Note: the PDK is modified. The flow below ran on ASAP7 with modified .lib files, in which the cells' delays, pin capacitances and power were randomly rescaled. The results are therefore not those of the original ASAP7. The other PDK files (.lef, .gds, wire RC) are unchanged.

===== src/rtl/step_pulse_gen_pkg.sv =====
// Shared constants for the step pulse generator and the 2-bit step counter.
// Holds the state encoding and the compile-time sizing helpers.
package step_pulse_gen_pkg;

  localparam logic [1:0] S_IDLE = 2'b00;
  localparam logic [1:0] S_HIGH = 2'b01;
  localparam logic [1:0] S_LOW  = 2'b10;
  localparam logic [1:0] S_DONE = 2'b11;

  typedef enum logic [1:0] {
    ST_IDLE = S_IDLE,
    ST_HIGH = S_HIGH,
    ST_LOW  = S_LOW,
    ST_DONE = S_DONE
  } state_e;

  function automatic int clog2(input int v);
    int r;
    r = 0;
    while ((1 << r) < v) r++;
    return r;
  endfunction

  function automatic int max2(input int a, input int b);
    return (a > b) ? a : b;
  endfunction

endpackage


===== src/rtl/step_pulse_gen_if.sv =====
// Control/status bundle between the pulse source and the pulse generator.
interface step_pulse_gen_if #(
  parameter int W = 4
);
  logic         start;
  logic [W-1:0] n;
  logic         x_out;
  logic         busy;
  logic         done;
  logic [W-1:0] sent;

  modport master (
    output start, n,
    input  x_out, busy, done, sent
  );

  modport slave (
    input  start, n,
    output x_out, busy, done, sent
  );
endinterface


===== src/rtl/step_pulse_gen_phase_timer.sv =====
// Loadable down-counter; tc is high while the count sits at zero, which marks
// the last cycle of the current phase.
module step_pulse_gen_phase_timer #(
  parameter int TW = 2
) (
  input  logic          clk,
  input  logic          rst,
  input  logic          load,
  input  logic [TW-1:0] load_val,
  output logic          tc
);
  localparam logic [TW-1:0] ONE = TW'(1);

  logic [TW-1:0] cnt_q;

  always_ff @(posedge clk or negedge rst) begin
    if (!rst)               cnt_q <= '0;
    else if (load)          cnt_q <= load_val;
    else if (cnt_q != '0)   cnt_q <= cnt_q - ONE;
  end

  assign tc = (cnt_q == '0);
endmodule


===== src/rtl/step_pulse_gen.sv =====
// Emits n well-separated pulses on x_out per accepted start, so a downstream
// edge-triggered counter advances exactly n steps.
module step_pulse_gen
  import step_pulse_gen_pkg::*;
#(
  parameter int W        = 4,
  parameter int HIGH_CYC = 2,
  parameter int LOW_CYC  = 2
) (
  input  logic             clk,
  input  logic             rst,
  step_pulse_gen_if.slave  bus
);
  localparam int TW = clog2(max2(HIGH_CYC, LOW_CYC) + 1);
  localparam logic [W-1:0]  ONE    = W'(1);
  localparam logic [TW-1:0] HI_TOP = TW'(HIGH_CYC - 1);
  localparam logic [TW-1:0] LO_TOP = TW'(LOW_CYC - 1);

  state_e        state_q, state_nx;
  logic [W-1:0]  rem_q, rem_nx;
  logic [W-1:0]  sent_q, sent_nx;
  logic          x_q, busy_q, done_q;
  logic          tmr_tc, tmr_load;
  logic [TW-1:0] tmr_val;

  always_ff @(posedge clk or negedge rst) begin
    if (!rst) begin
      state_q <= ST_IDLE;
      rem_q   <= '0;
      sent_q  <= '0;
    end else begin
      state_q <= state_nx;
      rem_q   <= rem_nx;
      sent_q  <= sent_nx;
    end
  end

  always_comb begin
    state_nx = state_q;
    rem_nx   = rem_q;
    sent_nx  = sent_q;
    case (state_q)
      ST_IDLE: begin
        if (bus.start) begin
          sent_nx = '0;
          if (bus.n != '0) begin
            rem_nx   = bus.n;
            state_nx = ST_HIGH;
          end else begin
            state_nx = ST_DONE;
          end
        end
      end
      ST_HIGH: begin
        if (tmr_tc) begin
          state_nx = ST_LOW;
          rem_nx   = rem_q - ONE;
          sent_nx  = sent_q + ONE;
        end
      end
      ST_LOW: begin
        // rem_q was already decremented when this pulse's high phase ended
        if (tmr_tc) state_nx = (rem_q != '0) ? ST_HIGH : ST_DONE;
      end
      ST_DONE: state_nx = ST_IDLE;
      default: state_nx = ST_IDLE;
    endcase
  end

  // Every phase change (including LOW->HIGH) restarts the timer.
  assign tmr_load = (state_nx != state_q);
  assign tmr_val  = (state_nx == ST_HIGH) ? HI_TOP : LO_TOP;

  step_pulse_gen_phase_timer #(.TW(TW)) u_timer (
    .clk      (clk),
    .rst      (rst),
    .load     (tmr_load),
    .load_val (tmr_val),
    .tc       (tmr_tc)
  );

  // Outputs registered from next state so they track the state register exactly.
  always_ff @(posedge clk or negedge rst) begin
    if (!rst) begin
      x_q    <= 1'b0;
      busy_q <= 1'b0;
      done_q <= 1'b0;
    end else begin
      x_q    <= (state_nx == ST_HIGH);
      busy_q <= (state_nx == ST_HIGH) || (state_nx == ST_LOW);
      done_q <= (state_nx == ST_DONE);
    end
  end

  assign bus.x_out = x_q;
  assign bus.busy  = busy_q;
  assign bus.done  = done_q;
  assign bus.sent  = sent_q;
endmodule


===== src/flat_wrapper.sv =====
// flat-port wrapper written by rule: the top's interface ports become plain ports
module step_pulse_gen_flat import step_pulse_gen_pkg::*;
#(
  parameter int W        = 4,
  parameter int HIGH_CYC = 2,
  parameter int LOW_CYC  = 2
)
  (clk, rst, bus_start, bus_n, bus_x_out, bus_busy, bus_done, bus_sent);
  step_pulse_gen_if #(.W(W)) bus_i ();
  input  logic clk;
  input  logic rst;
  input wire logic [$bits(bus_i.start)-1:0] bus_start;
  input wire logic [$bits(bus_i.n)-1:0] bus_n;
  output wire logic [$bits(bus_i.x_out)-1:0] bus_x_out;
  output wire logic [$bits(bus_i.busy)-1:0] bus_busy;
  output wire logic [$bits(bus_i.done)-1:0] bus_done;
  output wire logic [$bits(bus_i.sent)-1:0] bus_sent;
  assign bus_i.start = bus_start;
  assign bus_i.n = bus_n;
  assign bus_x_out = bus_i.x_out;
  assign bus_busy = bus_i.busy;
  assign bus_done = bus_i.done;
  assign bus_sent = bus_i.sent;
  step_pulse_gen #(.W(W), .HIGH_CYC(HIGH_CYC), .LOW_CYC(LOW_CYC)) u_core (.clk(clk), .rst(rst), .bus(bus_i));
endmodule

===== config.mk =====
export PLATFORM = asap7
export DESIGN_NAME = step_pulse_gen_flat
export DESIGN_NICKNAME = d
export VERILOG_FILES = /design/src/rtl/step_pulse_gen_pkg.sv /design/src/rtl/step_pulse_gen_if.sv /design/src/rtl/step_pulse_gen_phase_timer.sv /design/src/rtl/step_pulse_gen.sv /design/src/flat_wrapper.sv
export SDC_FILE = /design/constraint.sdc
export NUM_CORES = 1
export LEC_CHECK = 0
export BUFFER_PORTS_ARGS = -buffer_cell BUFx4_ASAP7_75t_R
export CAP_MARGIN = 20
export CORE_MARGIN = 1
export CORE_UTILIZATION = 43
export CORNER = TC
export DETAILED_ROUTE_END_ITERATION = 16
export PLACE_DENSITY = 0.76
export SLEW_MARGIN = 40
export SYNTH_ARGS = -nofsm -noshare
export SYNTH_HDL_FRONTEND = slang
export SYNTH_SLANG_ARGS = --single-unit
export TC_NLDM_LIB_FILES = /design/modified/asap7sc7p5t_AO_RVT_TT_nldm_211120.lib /design/modified/asap7sc7p5t_INVBUF_RVT_TT_nldm_220122.lib /design/modified/asap7sc7p5t_OA_RVT_TT_nldm_211120.lib /design/modified/asap7sc7p5t_SIMPLE_RVT_TT_nldm_211120.lib /design/modified/asap7sc7p5t_SEQ_RVT_TT_nldm_220123.lib

===== constraint.sdc =====
# times in ps, capacitances in fF
create_clock -name clk -period 140 [get_ports clk]
set_input_delay 35 -clock clk [delete_from_list [all_inputs] [get_ports clk]]
set_output_delay 35 -clock clk [all_outputs]
set_load 2 [all_outputs]

===== asap7_excerpts/config.mk =====
# Excerpt of asap7/config.mk
# The design's config.mk overrides what is set with ?=.
export DONT_USE_CELLS          = *x1p*_ASAP7* *xp*_ASAP7*
export DONT_USE_CELLS          += SDF* ICG*
export MIN_ROUTING_LAYER       ?= M2
export MIN_CLK_ROUTING_LAYER   ?= M4
export MAX_ROUTING_LAYER       ?= M7

===== asap7_excerpts/tech.lef =====
# Excerpt of asap7/lef/asap7_tech_1x_201209.lef
LAYER M2
  TYPE ROUTING ;
  DIRECTION HORIZONTAL ;
  WIDTH 0.018 ;
  PITCH 0.045 0.036 ;
END M2
LAYER M3
  TYPE ROUTING ;
  DIRECTION VERTICAL ;
  PITCH 0.036 ;
  WIDTH 0.018 ;
END M3
LAYER M4
  TYPE ROUTING ;
  DIRECTION HORIZONTAL ;
  PITCH 0.048 ;
  WIDTH 0.024 ;
END M4
LAYER M5
  TYPE ROUTING ;
  DIRECTION VERTICAL ;
  PITCH 0.048 ;
  WIDTH 0.024 ;
END M5
LAYER M6
  TYPE ROUTING ;
  DIRECTION HORIZONTAL ;
  PITCH 0.064 ;
  WIDTH 0.032 ;
END M6
LAYER M7
  TYPE ROUTING ;
  DIRECTION VERTICAL ;
  PITCH 0.064 ;
  WIDTH 0.032 ;
  TYPE ROUTING ;
  DIRECTION VERTICAL ;
END M7
# Excerpt of asap7/lef/asap7sc7p5t_28_R_1x_220121a.lef
SITE asap7sc7p5t
  CLASS CORE ;
  SIZE 0.054 BY 0.270 ;
END asap7sc7p5t

===== asap7_excerpts/setRC.tcl =====
# Excerpt of asap7/setRC.tcl
# Resistance in kohm and capacitance in fF, per um of wire. Final timing uses extracted values instead.
set_layer_rc -layer M2 -resistance 4.62311E-02 -capacitance 1.84542E-01
set_layer_rc -layer M3 -resistance 3.63251E-02 -capacitance 1.53955E-01
set_layer_rc -layer M4 -resistance 2.03083E-02 -capacitance 1.89434E-01
set_layer_rc -layer M5 -resistance 1.93005E-02 -capacitance 1.71593E-01
set_layer_rc -layer M6 -resistance 1.18619E-02 -capacitance 1.76146E-01
set_layer_rc -layer M7 -resistance 1.25311E-02 -capacitance 1.47030E-01
set_wire_rc -signal -resistance 3.23151E-02 -capacitance 1.73323E-01
set_wire_rc -clock -resistance 5.13971E-02 -capacitance 1.44549E-01

===== asap7_excerpts/modified/cells.lib =====
/* modified .lib: these are not the original PDK's values */
/* Excerpt of the modified library that the flow read. It holds, for a selection of cell families,
   the type with the most total area after synthesis of the first run. It also covers part of the
   worst setup path after synthesis of the first run. Delay tables are given for some arcs of that
   path, cut to the rows and columns near its slews and loads. Where several tables fit an arc's
   edges, the slowest sets its delay; tables that set no delay on this path are left out. The other
   tables are samples, cut to their first index points. All files have the units and conditions of
   the first. Everything else is left out. */
/* /design/modified/asap7sc7p5t_AO_RVT_TT_nldm_211120.lib (modified) */
library (asap7sc7p5t_AO_RVT_TT_nldm_211120) {
  delay_model : table_lookup;
  capacitive_load_unit (1,ff);
  leakage_power_unit : "1pW";
  time_unit : "1ps";
  voltage_unit : "1V";
  nom_voltage : 0.7;
  lu_table_template (delay_template_7x7_x1) {
    variable_1 : input_net_transition;
    variable_2 : total_output_net_capacitance;
  }
  cell (AO21x1_ASAP7_75t_R) {
    area : 0.08748;
    leakage_power () {
      value : 86.1464;
    }
    pin (Y) {
      direction : output;
      function : "(A1 * A2) + (B)";
    }
    pin (A1) {
      direction : input;
      capacitance : 0.43926;
      rise_capacitance : 0.43926;
      fall_capacitance : 0.432508;
    }
    pin (A2) {
      direction : input;
      capacitance : 0.450316;
      rise_capacitance : 0.450316;
      fall_capacitance : 0.449992;
    }
    pin (B) {
      direction : input;
      capacitance : 0.450882;
      rise_capacitance : 0.445963;
      fall_capacitance : 0.450882;
    }
  }
  cell (AO221x1_ASAP7_75t_R) {
    area : 0.1458;
    pin (Y) {
      direction : output;
      function : "(A1 * A2) + (B1 * B2) + (C)";
      timing () {
        related_pin : "A2";
        timing_sense : positive_unate;
        timing_type : combinational;
        when : "(A1 * B1 * !B2 * !C)";
        cell_fall (delay_template_7x7_x1) {
          index_1 ("5, 10");
          index_2 ("0.72, 1.44");
          values ( \
            "14.7185, 16.5028", \
            "15.3662, 17.1631" \
          );
        }
      }
    }
    pin (A1) {
      direction : input;
      capacitance : 0.372809;
      rise_capacitance : 0.367288;
      fall_capacitance : 0.372809;
    }
    pin (A2) {
      direction : input;
      capacitance : 0.345709;
      rise_capacitance : 0.34396;
      fall_capacitance : 0.345709;
    }
    pin (B1) {
      direction : input;
      capacitance : 0.40909;
      rise_capacitance : 0.40894;
      fall_capacitance : 0.40909;
    }
    pin (B2) {
      direction : input;
      capacitance : 0.383114;
      rise_capacitance : 0.383114;
      fall_capacitance : 0.37873;
    }
    pin (C) {
      direction : input;
      capacitance : 0.38051;
      rise_capacitance : 0.375449;
      fall_capacitance : 0.38051;
    }
  }
}
/* /design/modified/asap7sc7p5t_INVBUF_RVT_TT_nldm_220122.lib (modified) */
library (asap7sc7p5t_INVBUF_RVT_TT_nldm_211120) {
  lu_table_template (delay_template_7x7_x1) {
    variable_1 : input_net_transition;
    variable_2 : total_output_net_capacitance;
  }
  power_lut_template (power_template_7x7_x1) {
    variable_1 : input_transition_time;
    variable_2 : total_output_net_capacitance;
  }
  cell (BUFx6f_ASAP7_75t_R) {
    area : 0.1458;
    leakage_power () {
      value : 298.769;
    }
    pin (Y) {
      direction : output;
      function : "A";
      timing () {
        related_pin : "A";
        timing_sense : positive_unate;
        timing_type : combinational;
        cell_fall (delay_template_7x7_x1) {
          index_1 ("5, 10, 20, 40");
          index_2 ("2.88, 5.76, 11.52");
          values ( \
            "10.9405, 12.492, 15.0862", \
            "12.2032, 13.756, 16.3555", \
            "14.6697, 16.2004, 18.8002", \
            "18.8189, 20.4256, 23.1157" \
          );
        }
      }
    }
    pin (A) {
      direction : input;
      capacitance : 1.20287;
      rise_capacitance : 1.20169;
      fall_capacitance : 1.20287;
    }
  }
  cell (INVx1_ASAP7_75t_R) {
    area : 0.04374;
    leakage_power () {
      value : 26.091;
    }
    pin (Y) {
      direction : output;
      function : "!A";
      timing () {
        related_pin : "A";
        timing_sense : negative_unate;
        timing_type : combinational;
        cell_rise (delay_template_7x7_x1) {
          index_1 ("5, 10");
          index_2 ("0.72, 1.44");
          values ( \
            "4.3515, 6.19999", \
            "5.4806, 7.31802" \
          );
        }
      }
      internal_power () {
        related_pin : "A";
        rise_power (power_template_7x7_x1) {
          index_1 ("5, 10");
          index_2 ("0.72, 1.44");
          values ( \
            "0.201816, 0.207097", \
            "0.192953, 0.197935" \
          );
        }
      }
    }
    pin (A) {
      direction : input;
      capacitance : 0.570334;
      rise_capacitance : 0.570334;
      fall_capacitance : 0.570075;
    }
  }
}
/* /design/modified/asap7sc7p5t_OA_RVT_TT_nldm_211120.lib (modified) */
library (asap7sc7p5t_OA_RVT_TT_nldm_211120) {
  lu_table_template (delay_template_7x7_x1) {
    variable_1 : input_net_transition;
    variable_2 : total_output_net_capacitance;
  }
  power_lut_template (power_template_7x7_x1) {
    variable_1 : input_transition_time;
    variable_2 : total_output_net_capacitance;
  }
  cell (OA211x2_ASAP7_75t_R) {
    area : 0.11664;
    leakage_power () {
      value : 106.159;
    }
    pin (Y) {
      direction : output;
      function : "(A1 * B * C) + (A2 * B * C)";
      timing () {
        related_pin : "C";
        timing_sense : positive_unate;
        timing_type : combinational;
        when : "(A1 * A2 * B)";
        cell_fall (delay_template_7x7_x1) {
          index_1 ("5, 10, 20");
          index_2 ("1.44, 2.88");
          values ( \
            "32.9352, 36.544", \
            "34.3966, 38.0265", \
            "37.4726, 41.0985" \
          );
        }
      }
      internal_power () {
        related_pin : "C";
        when : "(!A1 * A2 * B)";
        rise_power (power_template_7x7_x1) {
          index_1 ("5, 10");
          index_2 ("1.44, 2.88");
          values ( \
            "0.200696, 0.207288", \
            "0.198594, 0.205335" \
          );
        }
      }
    }
    pin (A1) {
      direction : input;
      capacitance : 0.336783;
      rise_capacitance : 0.333355;
      fall_capacitance : 0.336783;
    }
    pin (A2) {
      direction : input;
      capacitance : 0.356667;
      rise_capacitance : 0.356489;
      fall_capacitance : 0.356667;
    }
    pin (B) {
      direction : input;
      capacitance : 0.27173;
      rise_capacitance : 0.27173;
      fall_capacitance : 0.267409;
    }
    pin (C) {
      direction : input;
      capacitance : 0.279073;
      rise_capacitance : 0.279073;
      fall_capacitance : 0.273141;
    }
  }
}
/* /design/modified/asap7sc7p5t_SIMPLE_RVT_TT_nldm_211120.lib (modified) */
library (asap7sc7p5t_SIMPLE_RVT_TT_nldm_211120) {
  lu_table_template (delay_template_7x7_x1) {
    variable_1 : input_net_transition;
    variable_2 : total_output_net_capacitance;
  }
  cell (AND3x1_ASAP7_75t_R) {
    area : 0.08748;
    leakage_power () {
      value : 48.3648;
    }
    pin (Y) {
      direction : output;
      function : "(A * B * C)";
    }
    pin (A) {
      direction : input;
      capacitance : 0.560267;
      rise_capacitance : 0.559647;
      fall_capacitance : 0.560267;
    }
    pin (B) {
      direction : input;
      capacitance : 0.525364;
      rise_capacitance : 0.525364;
      fall_capacitance : 0.514046;
    }
    pin (C) {
      direction : input;
      capacitance : 0.524675;
      rise_capacitance : 0.524675;
      fall_capacitance : 0.512313;
    }
  }
  cell (AND4x1_ASAP7_75t_R) {
    area : 0.10206;
    pin (Y) {
      direction : output;
      function : "(A * B * C * D)";
      timing () {
        related_pin : "A";
        timing_sense : positive_unate;
        timing_type : combinational;
        cell_fall (delay_template_7x7_x1) {
          index_1 ("20, 40");
          index_2 ("0.72, 1.44, 2.88");
          values ( \
            "11.5478, 13.1546, 16.0885", \
            "14.3441, 16.0565, 19.0653" \
          );
        }
      }
    }
    pin (A) {
      direction : input;
      capacitance : 0.564889;
      rise_capacitance : 0.56379;
      fall_capacitance : 0.564889;
    }
    pin (B) {
      direction : input;
      capacitance : 0.524895;
      rise_capacitance : 0.524895;
      fall_capacitance : 0.514111;
    }
    pin (C) {
      direction : input;
      capacitance : 0.521839;
      rise_capacitance : 0.521839;
      fall_capacitance : 0.509285;
    }
    pin (D) {
      direction : input;
      capacitance : 0.53939;
      rise_capacitance : 0.53939;
      fall_capacitance : 0.527062;
    }
  }
  cell (NAND2x1_ASAP7_75t_R) {
    area : 0.08748;
    leakage_power () {
      value : 67.5143;
    }
    pin (Y) {
      direction : output;
      function : "(!A) + (!B)";
      timing () {
        related_pin : "A";
        timing_sense : negative_unate;
        timing_type : combinational;
        cell_rise (delay_template_7x7_x1) {
          index_1 ("5, 10");
          index_2 ("0.72, 1.44");
          values ( \
            "6.53757, 8.40502", \
            "7.61827, 9.54702" \
          );
        }
      }
    }
    pin (A) {
      direction : input;
      capacitance : 0.970379;
      rise_capacitance : 0.970379;
      fall_capacitance : 0.934892;
    }
    pin (B) {
      direction : input;
      capacitance : 0.970524;
      rise_capacitance : 0.969066;
      fall_capacitance : 0.970524;
    }
  }
  cell (NOR2x1_ASAP7_75t_R) {
    area : 0.08748;
    leakage_power () {
      value : 50.0583;
    }
    pin (Y) {
      direction : output;
      function : "(!A * !B)";
      timing () {
        related_pin : "A";
        timing_sense : negative_unate;
        timing_type : combinational;
        cell_rise (delay_template_7x7_x1) {
          index_1 ("5, 10, 20");
          index_2 ("0.72, 1.44, 2.88");
          values ( \
            "7.21701, 9.39869, 13.6966", \
            "8.38622, 10.5851, 14.9054", \
            "10.2426, 12.6894, 17.0329" \
          );
        }
      }
    }
    pin (A) {
      direction : input;
      capacitance : 0.741006;
      rise_capacitance : 0.71317;
      fall_capacitance : 0.741006;
    }
    pin (B) {
      direction : input;
      capacitance : 0.752713;
      rise_capacitance : 0.752713;
      fall_capacitance : 0.750885;
    }
  }
  cell (OR3x1_ASAP7_75t_R) {
    area : 0.08748;
    leakage_power () {
      value : 47.4175;
    }
    pin (Y) {
      direction : output;
      function : "(A) + (B) + (C)";
      timing () {
        related_pin : "A";
        timing_sense : positive_unate;
        timing_type : combinational;
        cell_rise (delay_template_7x7_x1) {
          index_1 ("5, 10");
          index_2 ("0.72, 1.44, 2.88");
          values ( \
            "11.309, 13.9102, 18.8536", \
            "12.7333, 15.3297, 20.2808" \
          );
        }
      }
    }
    pin (A) {
      direction : input;
      capacitance : 0.408141;
      rise_capacitance : 0.408141;
      fall_capacitance : 0.406694;
    }
    pin (B) {
      direction : input;
      capacitance : 0.381613;
      rise_capacitance : 0.373803;
      fall_capacitance : 0.381613;
    }
    pin (C) {
      direction : input;
      capacitance : 0.38181;
      rise_capacitance : 0.373271;
      fall_capacitance : 0.38181;
    }
  }
  cell (TIEHIx1_ASAP7_75t_R) {
    area : 0.04374;
    leakage_power () {
      value : 0.534868;
    }
    pin (H) {
      direction : output;
      function : "1";
    }
  }
  cell (XNOR2x2_ASAP7_75t_R) {
    area : 0.16038;
    leakage_power () {
      value : 104.076;
    }
    pin (Y) {
      direction : output;
      function : "(A * B) + (!A * !B)";
      timing () {
        related_pin : "A";
        timing_sense : positive_unate;
        timing_type : combinational;
        when : "B";
        cell_rise (delay_template_7x7_x1) {
          index_1 ("5, 10");
          index_2 ("1.44, 2.88, 5.76");
          values ( \
            "16.0878, 18.8028, 23.4654", \
            "16.936, 19.6507, 24.3142" \
          );
        }
      }
    }
    pin (A) {
      direction : input;
      capacitance : 0.748944;
      rise_capacitance : 0.745663;
      fall_capacitance : 0.748944;
    }
    pin (B) {
      direction : input;
      capacitance : 0.724068;
      rise_capacitance : 0.724068;
      fall_capacitance : 0.643543;
    }
  }
}
/* /design/modified/asap7sc7p5t_SEQ_RVT_TT_nldm_220123.lib (modified) */
library (asap7sc7p5t_SEQ_RVT_TT_nldm_220123) {
  lu_table_template (delay_template_7x7) {
    variable_1 : input_net_transition;
    variable_2 : total_output_net_capacitance;
  }
  power_lut_template (passive_power_template_7x1) {
    variable_1 : input_transition_time;
  }
  cell (DFFASRHQNx1_ASAP7_75t_R) {
    area : 0.37908;
    leakage_power () {
      value : 219.302;
    }
    pin (QN) {
      direction : output;
      function : "IQN";
      timing () {
        related_pin : "CLK";
        timing_sense : non_unate;
        timing_type : rising_edge;
        cell_fall (delay_template_7x7) {
          index_1 ("5, 10");
          index_2 ("2.88, 5.76, 11.52");
          values ( \
            "40.3297, 48.3872, 61.356", \
            "41.3672, 49.4247, 62.3964" \
          );
        }
      }
    }
    pin (CLK) {
      direction : input;
      capacitance : 0.462899;
      rise_capacitance : 0.462899;
      fall_capacitance : 0.461096;
      internal_power () {
        when : "(!D * !RESETN * !SETN * !QN)";
        rise_power (passive_power_template_7x1) {
          index_1 ("5, 10");
          values ( \
            "0.277695, 0.274672" \
          );
        }
      }
    }
    pin (D) {
      direction : input;
      capacitance : 0.561679;
      rise_capacitance : 0.561679;
      fall_capacitance : 0.558755;
    }
    pin (RESETN) {
      direction : input;
      capacitance : 0.73979;
      rise_capacitance : 0.73979;
      fall_capacitance : 0.737324;
    }
    pin (SETN) {
      direction : input;
      capacitance : 1.07945;
      rise_capacitance : 1.07724;
      fall_capacitance : 1.07945;
    }
    ff (IQN,IQNN) {
      clear : "!SETN";
      clocked_on : "CLK";
      next_state : "!D";
      preset : "!RESETN";
    }
  }
}

The following results are with the modified .lib, not the original.
**Use of the excerpt's cells after synthesis of the first run**

Cells by type:

| cell type | count | total area (um^2) |
|---|---|---|
| DFFASRHQNx1 | 15 | 5.686 |
| OA211x2 | 7 | 0.816 |
| INVx1 | 15 | 0.656 |
| OR3x1 | 6 | 0.525 |
| BUFx6f | 3 | 0.437 |
| NOR2x1 | 5 | 0.437 |
| NAND2x1 | 4 | 0.350 |
| AND3x1 | 3 | 0.262 |
| AO21x1 | 3 | 0.262 |
| AND4x1 | 2 | 0.204 |
| XNOR2x2 | 1 | 0.160 |
| AO221x1 | 1 | 0.146 |
| TIEHIx1 | 1 | 0.044 |
| types not in the excerpt (18) | 36 | 3.980 |
| all cells | 102 | 13.968 |

**Slew, load and delay along the worst setup path after synthesis of the first run**

No wires, ideal clock.

- Path kind: reg2reg
- Clock arrival at the launching flip-flop: 0.0 ps

Arcs:

| cell type | arc | edges | slew at the input (ps) | fanout | load capacitance (fF) | arc delay (ps) |
|---|---|---|---|---|---|---|
| DFFASRHQNx1 | CLK -> QN | rise -> fall | 0.0 | 7 | 4.31 | 43.3 |
| AND4x1 | A -> Y | fall -> fall | 28.4 | 1 | 0.40 | 12.0 |
| OA21x2 | A2 -> Y | fall -> fall | 4.1 | 1 | 0.35 | 18.6 |
| AO221x1 | A2 -> Y | fall -> fall | 6.9 | 1 | 1.20 | 16.2 |
| BUFx6f | A -> Y | fall -> fall | 7.7 | 4 | 2.23 | 11.3 |
| OA211x2 | C -> Y | fall -> fall | 5.0 | 1 | 1.20 | 32.3 |
| BUFx6f | A -> Y | fall -> fall | 13.1 | 1 | 0.56 | 11.7 |

- Arrival: 145.4 ps
- Data required time: 135.8 ps
- Setup slack: -9.6 ps

The following results are with the modified .lib, not the original.
==> impl_metrics.toml, run 1 <==
[outcome]
run_status = "finished, violations left"
violations = "negative setup slack"

[min_path]
hp-class = "primary input to asynchronous set/reset pin"

[logic_synthesis]
synth_cells = 102
synth_adder_area_share_pct = 0
total_standard_cell_area_after_synthesis_sq_um = 14.0
yosys_reg_bits = 15
synth_compound_area_share_pct = 22.9
synth_comb_area_leader = "simple AND/OR/NAND/NOR gates"
netlist-cell-type-count = 31
synthTopCellsByArea = "DFFASRHQNx1_ASAP7_75t_R 41%, OA211x2_ASAP7_75t_R 5.8%, OAI21x1_ASAP7_75t_R 5.0%"
synth-xor-area-share_pct = 1.15
async_s_r_ff_share_synth_pct = 100
netlist.top_cell.by_area = "DFFASRHQNx1_ASAP7_75t_R"
synth_sequential_area_ratio_pct = 40.7
synthFlopType = "DFFASRHQNx1_ASAP7_75t_R"
netlist.area_leader.share_pct = 40.7
post_synth.cell_area_avg_sq_um = 0.137
synth_simple_gate_area_share_pct = 23.3
synthesis.yosys.warnings = 1

[timing]
max_clock_freq_ghz = 6.98
worst_slew_pin_slew_ps = 41.9
setup_slack_ps = -3.35
hold-worst-slack_ps = 9.61
clock_skew_ps = 2.11
report.final.setup_viol = 1
finalHoldViolations = 0
grt_setup_unrepaired = "yes"
slew-limit-headroom_pct = 86.9
finalCritPeriodShare_pct = 102
report.final.slew_viol_count = 0
setup_total_negative_slack_ps = -3.35
final.min_clock_period_ps = 143

[finish]
nets = 157
mostFrequentLayoutCell = "BUFx3_ASAP7_75t_R"
area_delta_synth_final_pct = 35.7
num_antenna_cells = 0
filler_cell_count = 162
finish.instance_area_sq_um = 19.0
layout.cells.most_common_list = "20 x BUFx3_ASAP7_75t_R, 15 x INVx1_ASAP7_75t_R, 15 x DFFASRHQNx1_ASAP7_75t_R, 15 x TIEHIx1_ASAP7_75t_R, 12 x BUFx4_ASAP7_75t_R"
finish.cell_count_without_fillers = 189
layout_cell_share_with_drive_strength_beyond_1_pct = 40.9

[routing]
wl_m2_um = 91
drt-pass1-iter-count = 3
vias = 1080
wire_per_inst_um = 1.34
wirelength_um = 253
drc_violation_count_after_routing = 0
wl_m3_um = 126
drt-vias-per-instance = 5.71
drt-initial-drc-count = 32
detail-route-antenna-nets = 0
routed-wl-m4_um = 24

[global_routing]
grt_pass1_wl_um = 421
first_global_vias = 1011
grt_util_all_layers_pct = 5.52
maximum_number_of_pins_on_one_net_before_global_route_repair = 16
globalRoute.totalOverflow = 0

[power_and_ir_drop]
peakVddDrop_uv = 25200
clock_power_share_pct = 8.0
seq_power_share_pct = 25.6
switching_share_pct = 33.0
power.density_nw_per_um2 = 52300
power.static_leakage_uw = 0.00947
internal_power_contribution_uw = 664
power_frac_comb_pct = 66.5
totalPowerFinal_uw = 991
power.switching_uw = 327

[floorplan]
initial_core_util_pct = 45.6
die_height_um = 7.70
design.die.area_sq_um = 59.3
core_area_sq_um = 30.6
die_width_um = 7.70
boundaryPins = 14
number_of_rows_in_the_core_area = 20

[clock_network]
tritoncts_num_sinks = 15
cts_made_buffers = 3
cts_htree_levels = 1
clk-insertion-delay-late_ps = 29
cts_tree = "built"
clock_tree.buffer_depth = 2
root_buffer = "BUFx2_ASAP7_75t_R"
clkTransAtPathRegs_ps = 18
ctsHoldBuffers = 0

[critical_path]
worst_path_largest_cell_delay_ps = 39
crit_path_start = "u_core.state_q[0]"
critical_path.slowest_cell = "OA211x2_ASAP7_75t_R"
worst_setup_path_start_kind = "register"
critical_path.reg2reg.endpoint = "u_core.rem_q[0]"
worstPathArrival_ps = 169
worst_path_dominant_cell_family = "compound AO/OA/AOI/OAI gates"
r2r_start = "u_core.state_q[0]"
r2r_cells = 5
timing.reg2reg.setup_slack_ps = -3
cp_cell_sequence = "BUFx6f -> NAND2x2 -> OAI21x1 -> OA211x2 -> OA22x2"
worstPathBufferInverterCount = 1
worst-endpoint-required_ps = 165
crit_fanout = 8
end_kind = "register"
worstSetupPathType = "register to register"

[placement]
place.port_buffers = 13
placement.cell_area_sq_um = 17.8
globalplace.congestion = 0.524
place.detailed.instances = 178
hpwlAfterDp_um = 198

[flow_run]
number_of_max_cap_violations = 0
==> repair_timing <==
action / in CTS / in global routing
resized for setup: 0 / 3
setup buffers: 3 / 4
setup endpoints to repair: 3 / 9
pin swaps: 4 / 8
cloned: 0 / 0
==> layout make-up <==
cell class / count / area, sq um / share of cell area, %
Tie cell: 15 / 0.656 / 3.46
Inverter: 16 / 0.714 / 3.77
Clock buffer: 4 / 0.292 / 1.54
Tap cell: 40 / 1.17 / 6.15
Sequential cell: 15 / 5.69 / 30.0
Multi-Input combinational cell: 61 / 6.72 / 35.5
Timing Repair Buffer: 38 / 3.72 / 19.6
==> cell usage after synthesis (2+ instances only) <==
| cell | number |
|---|---|
| OR3x1_ASAP7_75t_R | 6 |
| INVx1_ASAP7_75t_R | 15 |
| BUFx6f_ASAP7_75t_R | 3 |
| OA21x2_ASAP7_75t_R | 2 |
| NOR2x1_ASAP7_75t_R | 5 |
| DFFASRHQNx1_ASAP7_75t_R | 15 |
| AND2x2_ASAP7_75t_R | 2 |
| AOI21x1_ASAP7_75t_R | 2 |
| OR4x1_ASAP7_75t_R | 5 |
| BUFx2_ASAP7_75t_R | 3 |
| OA211x2_ASAP7_75t_R | 7 |
| BUFx3_ASAP7_75t_R | 3 |
| OAI21x1_ASAP7_75t_R | 6 |
| AO21x1_ASAP7_75t_R | 3 |
| OA22x2_ASAP7_75t_R | 2 |
| NAND2x1_ASAP7_75t_R | 4 |
| AND3x1_ASAP7_75t_R | 3 |
| NAND3x1_ASAP7_75t_R | 2 |
| AND4x1_ASAP7_75t_R | 2 |
==> power by group through the flow <==
stage	combinational, uW	sequential, uW	clock [uW]
4_1_cts	611	256	80.2
6_report	659	253	79.0
3_5_place_dp	585	260	0
5_1_grt	687	257	83.9
3_3_place_gp	579	258	0
2_1_floorplan	469	258	0
==> kinds of logic (layout without fill, tap and decap cells) <==
logic type                count (synthesis)  after routing
xor gates and xnor gates                  1              1
AOI/OAI and AO/OA                        27             27
DFF                                      15             15
and+or+nand+nor                          33             33
other                                     1             15
buffers and inverters                    25             58
==> flip-flops by register name, indices dropped and copies added, names as in the netlist <==
name	count
u_core.bus.sent	4
u_core.rem_q	4
u_core.state_q	2
u_core.u_timer.cnt_q	2
u_core.bus.busy	1
u_core.bus.done	1
u_core.bus.x_out	1
==> per-layer routing <==
metal,share of wire (%),up-vias,track usage (%)
M7,0,-,0
M6,0,0,0
M5,4.3,0,2.31
M4,9.5,11,1.55
M3,50,61,10.6
M2,36,577,12.5
M1,-,431,-
==> metrics by stage <==
step	worst slack, ps	utilization, %
2_1_floorplan	-9.11	-
3_3_place_gp	-7.78	58.3
3_5_place_dp	-8.41	58.3
4_1_cts	-1.09	60.3
5_1_grt	-5.66	61.9
6_report	-3.35	61.9
==> worst max-delay path by stage <==
stage	endpoint	slack, ps	depth (start not counted)
after floorplan	u_core.bus.done	-9	6
after global placement	u_core.rem_q[1]	-8	5
after detailed placement	u_core.rem_q[1]	-8	5
after CTS	u_core.bus.done	-1	5
after global routing	u_core.rem_q[0]	-6	5
final	u_core.rem_q[0]	-3	5
No activity file was read; power rests on OpenSTA's default activity.
==> inputs of run 2 (changes only) <==
Settings changed: PLACE_DENSITY 0.76 to 0.66.
The following results are with the modified .lib, not the original.
==> impl_metrics.toml, run 2 (synthesis gave the netlist of run 1 again) <==
[routing]
vias = 1084
wire_per_inst_um = 1.41
drc_violation_count_after_routing = 0
drt-vias-per-instance = 5.86
drt-initial-drc-count = 28
drt-pass1-iter-count = 2
detail-route-antenna-nets = 0
wirelength_um = 261

[timing]
clock_skew_ps = 2.95
worst_slew_pin_slew_ps = 34.0
report.final.slew_viol_count = 0
hold-worst-slack_ps = 7.97
final.min_clock_period_ps = 141
slew-limit-headroom_pct = 89.4
setup_slack_ps = -0.591
finalCritPeriodShare_pct = 100
report.final.setup_viol = 2
max_clock_freq_ghz = 7.11
finalHoldViolations = 0
grt_setup_unrepaired = "yes"

[clock_network]
cts_htree_levels = 1
cts_made_buffers = 3
clkTransAtPathRegs_ps = 21
tritoncts_num_sinks = 15
root_buffer = "BUFx2_ASAP7_75t_R"
post_cts_resize_count = 0
cts_tree = "built"
clock_tree.buffer_depth = 2
clk-insertion-delay-late_ps = 30

[finish]
area_delta_synth_final_pct = 33.8
filler_cell_count = 190
register_area_sq_um = 5.69
nets = 153
layout.cells.most_common_list = "16 x BUFx3_ASAP7_75t_R, 15 x INVx1_ASAP7_75t_R, 15 x DFFASRHQNx1_ASAP7_75t_R, 15 x TIEHIx1_ASAP7_75t_R, 13 x BUFx4_ASAP7_75t_R"
layout_cell_share_with_drive_strength_beyond_1_pct = 39.3
num_antenna_cells = 0
multi_input_gate_area_sq_um = 6.66
mostFrequentLayoutCell = "BUFx3_ASAP7_75t_R"

[floorplan]
boundaryPins = 14
die_width_um = 7.70
core_area_sq_um = 30.6
design.die.area_sq_um = 59.3
die_height_um = 7.70
number_of_rows_in_the_core_area = 20
initial_core_util_pct = 45.6

[global_routing]
maximum_number_of_pins_on_one_net_before_global_route_repair = 17
globalRoute.totalOverflow = 0
first_global_vias = 1011
grt_util_all_layers_pct = 5.63
grt_pass1_wl_um = 428

[min_path]
hp-class = "primary input to asynchronous set/reset pin"

[power_and_ir_drop]
totalPowerFinal_uw = 986
peakVddDrop_uv = 22600
power.static_leakage_uw = 0.00925
power.density_nw_per_um2 = 52800

[placement]
globalplace.congestion = 0.472
place.port_buffers = 13
hpwlAfterDp_um = 201

[critical_path]
critical_path.slowest_cell = "DFFASRHQNx1_ASAP7_75t_R"
r2r_cells = 6
worstSetupPathType = "register to register"
worst_path_dominant_cell_family = "buffers and inverters"
crit_fanout = 8
end_kind = "register"
worstPathBufferInverterCount = 3
worst_setup_path_start_kind = "register"
worst-endpoint-required_ps = 158
worst_path_largest_cell_delay_ps = 37
crit_cells = 6
cp_cell_sequence = "BUFx6f -> BUFx2 -> BUFx3 -> OR3x1 -> AND4x1 -> OAI22x1"
worstPathArrival_ps = 158

[outcome]
violations = "negative setup slack"
run_status = "finished, violations left"

[flow_run]
number_of_max_cap_violations = 0
==> run 2: changes by cell type in the layout (fill, tap and decap cells not counted), sizes merged <==
cell / before / now
BUF: 42 / 38
==> run 2: area by class of cell <==
cell class              instances  share of cell area [%]
clock buffers                   4                    2.26
inverters                      16                    3.82
multi-input cells              61                    35.6
flip-flops and latches         15                    30.4
well taps                      40                    6.24
tie cells                      15                    3.51
repair buffers                 34                    18.1
==> run 2: repair_timing <==
action	in CTS	in global routing
pin swaps	0	1
gates cloned	0	0
endpoints found under the setup margin	1	6
hold buffers	0	0
setup buffers	1	5
==> run 2: through the flow <==
stage	util [%]	setup WS, ps	cells	instance area, sq um	TNS, ps
detailed placement	58.0	-8.70	175	17.8	-27.1
global placement	58.0	-6.87	175	17.8	-19.8
global route	61.0	-3.13	185	18.7	-6.14
floorplan	-	-9.11	116	14.7	-16.3
finish	61.0	-0.591	185	18.7	-0.633
CTS	59.7	0.312	180	18.3	0
==> run 2: worst paths after layout <==
kind                       slack, ps                  to              start
max reg2reg                     -0.6     u_core.rem_q[1]  u_core.state_q[0]
max in group asynchronous        119     u_core.rem_q[3]                rst
max                             -0.6     u_core.rem_q[1]  u_core.state_q[0]
min reg2reg                       33     u_core.rem_q[3]    u_core.rem_q[3]
min in group clk                  30     u_core.rem_q[2]           bus_n[2]
min                                8  u_core.bus.sent[3]                rst
==> run 2: per-layer routing <==
metal,vias up,wire (um),GRT usage (%)
M5,0,11,2.67
M1,423,-,-
M4,14,14,1.77
M2,591,99,12.1
M7,-,0,0
M6,0,0,0
M3,56,135,11.0
==> run 2: power by group <==
group	internal (uW)	switching, uW
registers	206	40.2
logic	387	238
clock network	71.4	42.9
==> inputs of run 3 (changes only) <==
Settings changed: BUFFER_PORTS_ARGS -buffer_cell BUFx4_ASAP7_75t_R to -buffer_cell BUFx3_ASAP7_75t_R.
The following results are with the modified .lib, not the original.
==> impl_metrics.toml, run 3 (synthesis gave the netlist of run 1 again) <==
[outcome]
run_status = "complete, no violations"

[timing]
finalCritPeriodShare_pct = 99.4
clock_skew_ps = 2.24
setup_total_negative_slack_ps = 0
grt_setup_unrepaired = "yes"
report.final.slew_viol_count = 0
report.final.setup_viol = 0
slew-limit-headroom_pct = 89.7
max_clock_freq_ghz = 7.19
final.min_clock_period_ps = 139
finalHoldViolations = 0
worst_slew_pin_slew_ps = 33.0

[flow_run]
number_of_max_cap_violations = 0

[placement]
place.detailed.instances = 174
hpwlAfterDp_um = 192
globalplace.congestion = 0.481
place.port_buffers = 13
placement.cell_area_sq_um = 17.4

[floorplan]
die_width_um = 7.70
number_of_rows_in_the_core_area = 20
core_area_sq_um = 30.6
design.die.area_sq_um = 59.3
initial_core_util_pct = 45.6
die_height_um = 7.70
boundaryPins = 14

[finish]
num_antenna_cells = 0
nets = 151
layout.cells.most_common_list = "29 x BUFx3_ASAP7_75t_R, 15 x INVx1_ASAP7_75t_R, 15 x DFFASRHQNx1_ASAP7_75t_R, 15 x TIEHIx1_ASAP7_75t_R, 7 x OA211x2_ASAP7_75t_R"
mostFrequentLayoutCell = "BUFx3_ASAP7_75t_R"
layout_cell_share_with_drive_strength_beyond_1_pct = 38.5
finish.cell_count_without_fillers = 183
layout.core_utilization_pct = 59.7
area_delta_synth_final_pct = 30.9
finish.instance_area_sq_um = 18.3

[critical_path]
worst-endpoint-required_ps = 167
worst_path_largest_cell_delay_ps = 36
worstPathArrival_ps = 166
end_kind = "register"
worst_setup_path_start_kind = "register"
crit_fanout = 15
critical_path.slowest_cell = "DFFASRHQNx1_ASAP7_75t_R"
worstSetupPathType = "register to register"
cp_cell_sequence = "BUFx6f -> INVx2 -> OA211x2 -> OR4x1 -> AO22x1"

[routing]
detail-route-antenna-nets = 0
drt-pass1-iter-count = 3
drt-initial-drc-count = 42
drc_violation_count_after_routing = 0
wire_per_inst_um = 1.39
vias = 1084
wirelength_um = 255
drt-vias-per-instance = 5.92

[global_routing]
globalRoute.totalOverflow = 0
first_global_vias = 930
grt_pass1_wl_um = 406
maximum_number_of_pins_on_one_net_before_global_route_repair = 17
grt_util_all_layers_pct = 5.27

[clock_network]
clk-insertion-delay-late_ps = 29
cts_made_buffers = 3
clock_tree.buffer_depth = 2
cts_htree_levels = 1
cts_tree = "built"
tritoncts_num_sinks = 15
root_buffer = "BUFx2_ASAP7_75t_R"
clkTransAtPathRegs_ps = 21

[power_and_ir_drop]
power.static_leakage_uw = 0.00885
peakVddDrop_uv = 25800
power.density_nw_per_um2 = 53400

[min_path]
hp-class = "primary input to asynchronous set/reset pin"
-- run 3: changes by cell type in the layout (fill, tap and decap cells not counted), sizes merged --
cell	change
BUF	-2
-- run 3: power by group --
part	internal (uW)	switching [uW]
registers	206	41.2
clock network	71.4	43.6
logic	375	238
total	653	323
-- run 3: final timing paths --
check	start	end	slack (ps)	depth (start not counted)
setup / recovery	u_core.state_q[0]	u_core.rem_q[2]	0.9	5
hold / removal	rst	u_core.bus.sent[2]	6	1
setup reg to reg	u_core.state_q[0]	u_core.rem_q[2]	0.9	5
hold reg to reg	u_core.bus.sent[3]	u_core.bus.sent[3]	34	1
max in group asynchronous	rst	u_core.state_q[1]	123	1
min in group clk	bus_n[2]	u_core.rem_q[2]	24	3
-- run 3: worst max-delay path: cells and delay by family, from the launching register on --
kind	cells	cell delay, ps
DFF	1	36
and+or+nand+nor	1	31
AOI/OAI and AO/OA	2	45
buffers and inverters	2	22
-- run 3: what timing repair did --
item | CTS | global route
hold buffers | 0 | 0
endpoints found under the setup margin | 0 | 5
setup buffers | 0 | 5
gates resized for setup | 0 | 0
-- run 3: per-stage QoR --
step	hold slack, ps	total power, uW	setup slack (ps)
floorplan	22.3	727	-9.11
detailed placement	33.5	821	-2.43
global route	5.77	1010	-1.88
CTS	5.62	934	0.0928
global placement	32.8	816	-1.20
finish	5.65	976	0.876
-- run 3: layer usage --
metal	share of wire (%)	vias up	track usage, %	routed length (um)
M7	0	-	0	0
M6	0	0	0	0
M5	3.1	0	1.37	8
M4	6.7	11	1.70	17
M3	51	51	10.3	130
M2	39	603	12.3	99
M1	-	419	-	-
-- run 3: final cells by class --
class,instances,area [sq um]
inverter,16,0.714
tap,40,1.17
sequential,15,5.69
fill,186,12.3
timing repair buffer,32,2.97
multi-input combinational,61,6.66
clock buffer,4,0.423
tie,15,0.656
